## src/rtl/wb_bus_pkg.sv

```systemverilog
// rtl/wb_bus_pkg.sv - shared types and helpers for the Wishbone shared-bus interconnect
package wb_bus_pkg;

    typedef enum logic {
        IDLE = 1'b0,
        BUSY = 1'b1
    } bus_state_e;

    function automatic int clog2(input int value);
        int r;
        r = 0;
        while ((1 << r) < value) begin
            r = r + 1;
        end
        return r;
    endfunction

    function automatic int sel_width(input int data_width);
        return data_width / 8;
    endfunction

endpackage

```

## src/rtl/wb_shared_bus_rr_arbiter.sv

```systemverilog
// rtl/wb_shared_bus_rr_arbiter.sv - combinational round-robin pick starting at ptr_i with wrap
module rr_arbiter #(
    parameter int N = 2,
    parameter int W = 1
) (
    input  logic [N-1:0] req_i,
    input  logic [W-1:0] ptr_i,
    input  logic         en_i,
    output logic [W-1:0] gnt_idx_o,
    output logic         gnt_valid_o
);

    logic [N-1:0] req_rot;

    always_comb begin
        req_rot     = N'({req_i, req_i} >> ptr_i);
        gnt_idx_o   = '0;
        gnt_valid_o = 1'b0;
        // Walk from the far end so the smallest offset from ptr_i wins.
        for (int off = N - 1; off >= 0; off--) begin
            if (en_i && req_rot[off]) begin
                gnt_valid_o = 1'b1;
                if (int'(ptr_i) + off >= N) begin
                    gnt_idx_o = W'(int'(ptr_i) + off - N);
                end else begin
                    gnt_idx_o = W'(int'(ptr_i) + off);
                end
            end
        end
    end

endmodule

```

## src/rtl/wb_shared_bus_rr.sv

```systemverilog
// rtl/wb_shared_bus_rr.sv - Wishbone classic shared bus, round-robin ownership, address decode
// Optional slave watchdog enabled by WB_SHARED_BUS_TIMEOUT_EN.
module wb_shared_bus_rr
    import wb_bus_pkg::*;
#(
    parameter int NUM_MASTERS    = 2,
    parameter int NUM_SLAVES     = 2,
    parameter int ADDR_WIDTH     = 23,
    parameter int DATA_WIDTH     = 8,
    parameter int TIMEOUT_CYCLES = 255
) (
    input  logic                                    clk_i,
    input  logic                                    rst_ni,
    input  logic [NUM_MASTERS-1:0]                  mst_cyc_i,
    input  logic [NUM_MASTERS-1:0]                  mst_stb_i,
    input  logic [NUM_MASTERS-1:0]                  mst_we_i,
    input  logic [NUM_MASTERS*ADDR_WIDTH-1:0]       mst_adr_i,
    input  logic [NUM_MASTERS*DATA_WIDTH-1:0]       mst_dat_i,
    input  logic [NUM_MASTERS*(DATA_WIDTH/8)-1:0]   mst_sel_i,
    output logic [NUM_MASTERS-1:0]                  mst_ack_o,
    output logic [NUM_MASTERS-1:0]                  mst_err_o,
    output logic [NUM_MASTERS-1:0]                  mst_rty_o,
    output logic [NUM_MASTERS*DATA_WIDTH-1:0]       mst_dat_o,
    output logic [NUM_SLAVES-1:0]                   slv_cyc_o,
    output logic [NUM_SLAVES-1:0]                   slv_stb_o,
    output logic [ADDR_WIDTH-1:0]                   slv_adr_o,
    output logic [DATA_WIDTH-1:0]                   slv_dat_o,
    output logic [DATA_WIDTH/8-1:0]                 slv_sel_o,
    output logic                                    slv_we_o,
    input  logic [NUM_SLAVES-1:0]                   slv_ack_i,
    input  logic [NUM_SLAVES-1:0]                   slv_err_i,
    input  logic [NUM_SLAVES-1:0]                   slv_rty_i,
    input  logic [NUM_SLAVES*DATA_WIDTH-1:0]        slv_dat_i
);

    localparam int SEL_W = clog2(NUM_SLAVES);
    localparam int OW    = clog2(NUM_MASTERS);
    localparam int BW    = sel_width(DATA_WIDTH);

    bus_state_e              state_q, state_d;
    logic [OW-1:0]           owner_q, owner_d;
    logic [OW-1:0]           ptr_q, ptr_d;
    logic                    err_q, err_d;

    logic                    busy;
    logic                    own_cyc, own_stb, own_we;
    logic [ADDR_WIDTH-1:0]   own_adr;
    logic [DATA_WIDTH-1:0]   own_dat;
    logic [BW-1:0]           own_sel;
    logic [SEL_W-1:0]        idx;
    logic                    mapped;
    logic                    s_ack, s_err, s_rty;
    logic [DATA_WIDTH-1:0]   s_dat;
    logic                    unmapped_stb;
    logic                    rearb;
    logic [OW-1:0]           gnt_idx;
    logic                    gnt_valid;

    assign busy = (state_q == BUSY);

    always_comb begin
        own_cyc = 1'b0;
        own_stb = 1'b0;
        own_we  = 1'b0;
        own_adr = '0;
        own_dat = '0;
        own_sel = '0;
        for (int m = 0; m < NUM_MASTERS; m++) begin
            if (owner_q == OW'(m)) begin
                own_cyc = mst_cyc_i[m];
                own_stb = mst_stb_i[m];
                own_we  = mst_we_i[m];
                own_adr = mst_adr_i[m*ADDR_WIDTH +: ADDR_WIDTH];
                own_dat = mst_dat_i[m*DATA_WIDTH +: DATA_WIDTH];
                own_sel = mst_sel_i[m*BW +: BW];
            end
        end
    end

    assign idx = own_adr[ADDR_WIDTH-1 -: SEL_W];

    // A decode index with no matching slave is the unmapped case.
    always_comb begin
        mapped = 1'b0;
        s_ack  = 1'b0;
        s_err  = 1'b0;
        s_rty  = 1'b0;
        s_dat  = '0;
        for (int s = 0; s < NUM_SLAVES; s++) begin
            if (idx == SEL_W'(s)) begin
                mapped = 1'b1;
                s_ack  = slv_ack_i[s];
                s_err  = slv_err_i[s];
                s_rty  = slv_rty_i[s];
                s_dat  = slv_dat_i[s*DATA_WIDTH +: DATA_WIDTH];
            end
        end
    end

    always_comb begin
        slv_cyc_o = '0;
        slv_stb_o = '0;
        slv_adr_o = busy ? own_adr : '0;
        slv_dat_o = busy ? own_dat : '0;
        slv_sel_o = busy ? own_sel : '0;
        slv_we_o  = busy & own_we;
        for (int s = 0; s < NUM_SLAVES; s++) begin
            if (busy && own_cyc && !err_q && (idx == SEL_W'(s))) begin
                slv_cyc_o[s] = 1'b1;
                slv_stb_o[s] = own_stb;
            end
        end
    end

    always_comb begin
        mst_ack_o = '0;
        mst_err_o = '0;
        mst_rty_o = '0;
        mst_dat_o = '0;
        for (int m = 0; m < NUM_MASTERS; m++) begin
            if (busy && (owner_q == OW'(m))) begin
                mst_ack_o[m] = s_ack;
                mst_err_o[m] = s_err | err_q;
                mst_rty_o[m] = s_rty;
                mst_dat_o[m*DATA_WIDTH +: DATA_WIDTH] = s_dat;
            end
        end
    end

    assign rearb        = !busy || !own_cyc;
    assign unmapped_stb = busy & own_cyc & own_stb & ~mapped;

    rr_arbiter #(
        .N (NUM_MASTERS),
        .W (OW)
    ) u_arb (
        .req_i       (mst_cyc_i),
        .ptr_i       (ptr_q),
        .en_i        (rearb),
        .gnt_idx_o   (gnt_idx),
        .gnt_valid_o (gnt_valid)
    );

    always_comb begin
        state_d = state_q;
        owner_d = owner_q;
        ptr_d   = ptr_q;
        if (rearb) begin
            if (gnt_valid) begin
                state_d = BUSY;
                owner_d = gnt_idx;
                ptr_d   = (gnt_idx == OW'(NUM_MASTERS - 1)) ? '0 : OW'(gnt_idx + 1'b1);
            end else begin
                state_d = IDLE;
            end
        end
    end

`ifdef WB_SHARED_BUS_TIMEOUT_EN
    localparam int WDG_W = clog2(TIMEOUT_CYCLES);

    logic [WDG_W-1:0] wdg_q, wdg_d;
    logic             stall;
    logic             wdg_fire;

    always_comb begin
        stall    = (|slv_stb_o) & ~(s_ack | s_err | s_rty);
        wdg_fire = stall && (wdg_q == WDG_W'(TIMEOUT_CYCLES - 1));
        wdg_d    = (stall && !wdg_fire) ? WDG_W'(wdg_q + 1'b1) : '0;
        err_d    = (unmapped_stb & ~err_q) | wdg_fire;
    end

    always_ff @(posedge clk_i or negedge rst_ni) begin
        if (!rst_ni) begin
            wdg_q <= '0;
        end else begin
            wdg_q <= wdg_d;
        end
    end
`else
    assign err_d = unmapped_stb & ~err_q;
`endif

    always_ff @(posedge clk_i or negedge rst_ni) begin
        if (!rst_ni) begin
            state_q <= IDLE;
            owner_q <= '0;
            ptr_q   <= '0;
            err_q   <= 1'b0;
        end else begin
            state_q <= state_d;
            owner_q <= owner_d;
            ptr_q   <= ptr_d;
            err_q   <= err_d;
        end
    end

endmodule

```

## config.mk

```make
export PLATFORM = asap7
export DESIGN_NAME = wb_shared_bus_rr
export DESIGN_NICKNAME = d
export VERILOG_FILES = /design/src/rtl/wb_bus_pkg.sv /design/src/rtl/wb_shared_bus_rr_arbiter.sv /design/src/rtl/wb_shared_bus_rr.sv
export SDC_FILE = /design/constraint.sdc
export NUM_CORES = 1
export LEC_CHECK = 0
export BUFFER_PORTS_ARGS = -buffer_cell BUFx2_ASAP7_75t_R
export CELL_PAD_IN_SITES_DETAIL_PLACEMENT = 1
export CELL_PAD_IN_SITES_GLOBAL_PLACEMENT = 1
export CORE_UTILIZATION = 22
export CORNER = WC
export CTS_CLUSTER_SIZE = 25
export DETAILED_ROUTE_END_ITERATION = 6
export PLACE_DENSITY_LB_ADDON = 0.1
export SETUP_SLACK_MARGIN = 10.0
export SLEW_MARGIN = 20
export SYNTH_ARGS = -nofsm -noshare
export SYNTH_HDL_FRONTEND = slang
export SYNTH_HIERARCHICAL = 1
export SYNTH_MINIMUM_KEEP_SIZE = 0
export SYNTH_SLANG_ARGS = --single-unit
export TNS_END_PERCENT = 100
```

## constraint.sdc

```tcl
# times in ps, capacitances in fF
create_clock -name clk_i -period 380 [get_ports clk_i]
set_input_delay 38 -clock clk_i [delete_from_list [all_inputs] [get_ports clk_i]]
set_output_delay 38 -clock clk_i [all_outputs]
set_load 2 [all_outputs]
```

======== Yosys cells after proc, flatten, opt, wreduce, memory -nomap -nowiden ========
Cells that the tools add are included.
cells by class
  reduce and logical (&&, ||, !) cells .... 11
  shift-type cells ........................ 1
  bitwise operators ....................... 3
  magnitude comparators ................... 2
  multiplexer cells ....................... 33
  $add $sub $neg .......................... 4
operators by type and width
  kind                                                               number
  two-way mux 23 bit                                                 2
  two-way mux 8 bit                                                  5
  two-way mux 1 bit                                                  26
  logical AND 1 bit                                                  7
  right shift 4 x 1 -> 2 bit                                         1
  adder 1 x 1 -> 2 bit, second input constant                        1
  greater-or-equal comparator 1 x 2 -> 1 bit, second input constant  1
  greater-or-equal comparator 2 bit, second input constant           1
  zero test 1 bit                                                    2
  NOT 1 bit                                                          2
  AND reduction 2 bit                                                1
  subtractor 1 bit, second input constant                            2
  adder 1 bit, second input constant                                 1
  AND 1 bit                                                          1
  logical OR 1 bit                                                   1
storage, ports and cells
  register bits after elaboration ......... 3
  output and inout port bits .............. 59
  bits of input ports ..................... 94
  word-level logic and storage cells ...... 57

======== Logic depth before layout (Yosys ltp) ========
  depth in word-level cells ............... 8
  depth in mapped cells ................... 9
  depth with buffers taken out ............ 7

======== Modules after synthesis ========
Netlist, hierarchy kept.
by module, submodules not included
  module            area each (um2)  instances  cells each  sequential area each (um2)
  wb_shared_bus_rr  17.875           1          190         1.137
  rr_arbiter        0.408            1          4           0.000

======== Least setup slack after synthesis ========
OpenSTA, ideal clock, no wires.
  kind .................................... reg-to-reg
  from .................................... register owner_q
  to ...................................... register owner_q
  required time ........................... 347.0 ps
  setup time .............................. 33.0 ps
  path buffers ............................ 3
  period minus slack after synthesis ...... 377.3 ps
  stages on the path, launching flop included .. 10
  data arrival time ....................... 344.4 ps
  setup slack ............................. 2.7 ps
  cells stage by stage .................... DFFASRHQNx1 > BUFx6f > NAND2x1 > OA21x2 > NOR2x2 > INVx3 > OA211x2 > BUFx6f > AO32x1 > BUFx3
on the way
  elaborated cells between the ends (all ways) .. 10
  classes of those cells .................. mux (5); reduce/logical (5)
RTL lines
  element                 RTL line                        text
  start, declared         wb_shared_bus_rr.sv:41          logic [OW-1:0] owner_q, owner_d;
  start signal, assigned  wb_shared_bus_rr.sv:192         owner_q <= owner_d;
  two-way mux 1 bit *     wb_shared_bus_rr.sv:69          if (owner_q == OW'(m)) begin
  zero test 1 bit *       wb_shared_bus_rr.sv:130         assign rearb = !busy || !own_cyc;
  logical OR 1 bit *      wb_shared_bus_rr.sv:130
  net rearb               wb_shared_bus_rr.sv:55          logic rearb;
  logical AND 1 bit       wb_shared_bus_rr_arbiter.sv:21  if (en_i && req_rot[off]) begin
  two-way mux 1 bit       wb_shared_bus_rr_arbiter.sv:21
  two-way mux 1 bit *     wb_shared_bus_rr_arbiter.sv:21
  net gnt_idx             wb_shared_bus_rr.sv:56          logic [OW-1:0] gnt_idx;
The timed path passes the listed nets; every way through them passes the cells marked *.
A chain may end at the register's enable or synchronous reset.

======== Final worst setup path ========
  from .................................... register owner_q
  to ...................................... output port mst_dat_o[11]
on the way
  longest elaborated chain between the ends .. 3
  elaborated cells between the ends (all ways) .. 4
  classes of those cells .................. mux (3); reduce/logical (1)
RTL lines
  element              RTL line                 text
  two-way mux 23 bit   wb_shared_bus_rr.sv:69
  two-way mux 8 bit    wb_shared_bus_rr.sv:90   if (idx == SEL_W'(s)) begin
  two-way mux 8 bit *  wb_shared_bus_rr.sv:121  if (busy && (owner_q == OW'(m))) begin
  end, declared        wb_shared_bus_rr.sv:23   output logic [NUM_MASTERS*DATA_WIDTH-1:0] mst_dat_o,
Mark *: on every way between the ends. The rest lies on a longest branch, timed or not.

==> flow_summary.toml <==
[setup_path]
worstPathArrival_ps = 381
crit_path_end_kind = "primary output"
crit_chain = "BUFx6f, NAND2x2, BUFx6f, OA211x2, AO21x1, AND2x2, BUFx6f"
cpPeakStageDelay_ps = 90
crit_buf_inv = 3
critPathMostFrequentCell = "BUFx6f"
critical_path_class = "flip-flop to primary output"
cp_max_fo = 6
cp_slowest_cell = "DFFASRHQNx1"
crit_family = "buffers and inverters"
start_kind = "flip-flop"
cp_data_required_time_ps = 342

[global_route]
first_global_vias = 2405
overflow = 0
grt_pass1_wl_um = 1170
grtUsageTotal_pct = 7.35
grt_max_degree = 23

[floorplan]
num_rows = 33
dieArea_sq_um = 124
io_pins = 153
die_y_um = 11.1
die_width_um = 11.1
core_area_sq_um = 80.8
start_util_pct = 22.6

[layout]
nets = 450
drive_gt1_share_pct = 82.8
n_antenna_cell = 0
fillerInstances = 645
area_growth_pct = 95.9
multiInputGateArea_sq_um = 15.7
final-seq-area_sq_um = 1.14
design_area_sq_um = 35.8
finalNonFillerCells = 421

[clock_tree]
cts_buffers = 3
htree_levels = 1
cts_buffer_depth = 2
clk_pin_slew_ps = 14
clock_sinks = 3
clock_latency_ps = 49
cts_tree = "built"
cts_root_buffer = "BUFx2"

[synthesis]
synth_area_leader_cell = "AND2x2"
synth_top_cells_by_count = "92 x AND2x2, 43 x AO21x1, 12 x OA211x2"
synth_area_sq_um = 18.3
yosys_warnings = 33
ys.flop_type = "DFFASRHQNx1"
synth.area.top_cells = "AND2x2 44%, AO21x1 21%, OA211x2 7.7%"
synthArstFlopShare_pct = 100
syn-instance-count = 194
yosysMostFrequentCell = "AND2x2"
synth_top_area_share_pct = 44.0
ys_seq_area_share_pct = 6.22
synth_cell_type_count = 21
avgSynthCellArea_sq_um = 0.0942
ys_seq_elements = 3

[sta]
setup_ws_ps = -38.8
fmax_mhz = 2390
max_slew.worst_pin.slew_ps = 108
hold_violations = 0
slew_viol_final = 0
skew_ps = 1.81
post-route-period-util_pct = 110
rsz0062_at_grt = "yes"
relSlewSlack_pct = 66.3
fin_crit_ps = 419
setup_viol = 59

[placement]
gp_congestion = 0.540
post-place-ws_ps = -4.76
dp_hpwl_um = 642
dpl-instance-area_sq_um = 30.9
dp_cells = 408
place.port_buffers = 152

[pwr]
power_leakage_nw = 567
ir_drop_uv = 2310
powerDensity_nw_per_um2 = 11600
total_power_w = 0.000415

[drt]
route.detailed.drc = 0
drt-total-wl_um = 757
drt_pass1_iterations = 2
routedWlPerCell_um = 1.80
drt_iter0_markers = 27
num_vias = 2277
ant_nets = 0
viasPerCell = 5.41

[min_path]
hold_path_class = "input pin to async pin"

[run_status]
status = "finished, violations left"
violations = "setup timing"

[flow_run]
maxCapViolations = 0
-- what timing repair did --
action	CTS	global route
hold buffers	1	0
pin swaps	21	2
resized for setup	103	3
setup buffers	7	1
cloned	1	0
endpoints found under the setup margin	59	62
endpoints found under the hold margin	3	0
-- cells in the final DEF (no fill, tap or decap), types with 3 or more instances in the layout --
| master | count |
|---|---|
| BUFx2 | 126 |
| AND2x2 | 82 |
| BUFx6f | 44 |
| AO21x1 | 43 |
| OA211x2 | 12 |
| AND2x4 | 10 |
| INVx1 | 5 |
| OA21x2 | 5 |
| BUFx3 | 5 |
| DFFASRHQNx1 | 3 |
| TIEHIx1 | 3 |
-- through the flow --
stage	util, %	setup TNS (ps)	hold slack (ps)
2_1_floorplan	-	0	9.75
3_3_place_gp	38.2	-13.9	33.1
3_5_place_dp	38.2	-45.4	33.4
4_1_cts	44.2	-1505	3.23
5_1_grt	44.3	-2097	2.45
6_report	44.3	-1287	2.63
-- per-layer routing --
metal | routed length [um] | GRT usage, %
M7 | 0 | 0
M6 | 0 | 0
M5 | 106 | 5.09
M4 | 69 | 2.32
M3 | 330 | 14.7
M2 | 251 | 13.9
-- area by class of cell --
type                       instances  area share, %
clock buffer                       4          0.814
inverter                           7           1.14
multi-input combinational        164           43.8
sequential                         3           3.18
tap                               66           5.37
tie                                3          0.366
timing repair buffer             174           45.4
-- logic make-up (layout without fill, tap and decap cells) --
logic type / count (synthesis) / in the layout / synth area share [%]
AOI/OAI and AO/OA: 64 / 64 / 33.7
buffers and inverters: 26 / 185 / 11.3
DFF: 3 / 3 / 6.22
other: 1 / 3 / 0.239
and+or+nand+nor: 100 / 100 / 48.5
-- final timing paths --
path / endpoint / slack (ps) / cells after the start / from
max: mst_dat_o[11] / -39 / 7 / owner_q$_DFFE_PN0P_
min: owner_q$_DFFE_PN0P_ / 3 / 2 / rst_ni
max reg2reg: ptr_q$_DFFE_PN0P_ / -11 / 8 / owner_q$_DFFE_PN0P_
min reg2reg: ptr_q$_DFFE_PN0P_ / 107 / 2 / ptr_q$_DFFE_PN0P_
max in group asynchronous: busy$_DFFE_PN0P_ / 362 / 2 / rst_ni
min in group clk_i: owner_q$_DFFE_PN0P_ / 57 / 4 / mst_cyc_i[1]
-- state kept, by name, indices dropped and copies added, names as in the netlist --
name and cells:
ptr_q 1, busy 1, owner_q 1
-- where the power goes --
part / internal, W / leakage, nW / switching [W]
Combinational: 0.000232 / 556 / 0.000157
Sequential: 0.0000121 / 7.69 / 0.00000157
Clock: 0.00000816 / 3.77 / 0.00000350
Total: 0.000252 / 567 / 0.000162
Note: power is estimated with default switching activity, not from simulation.
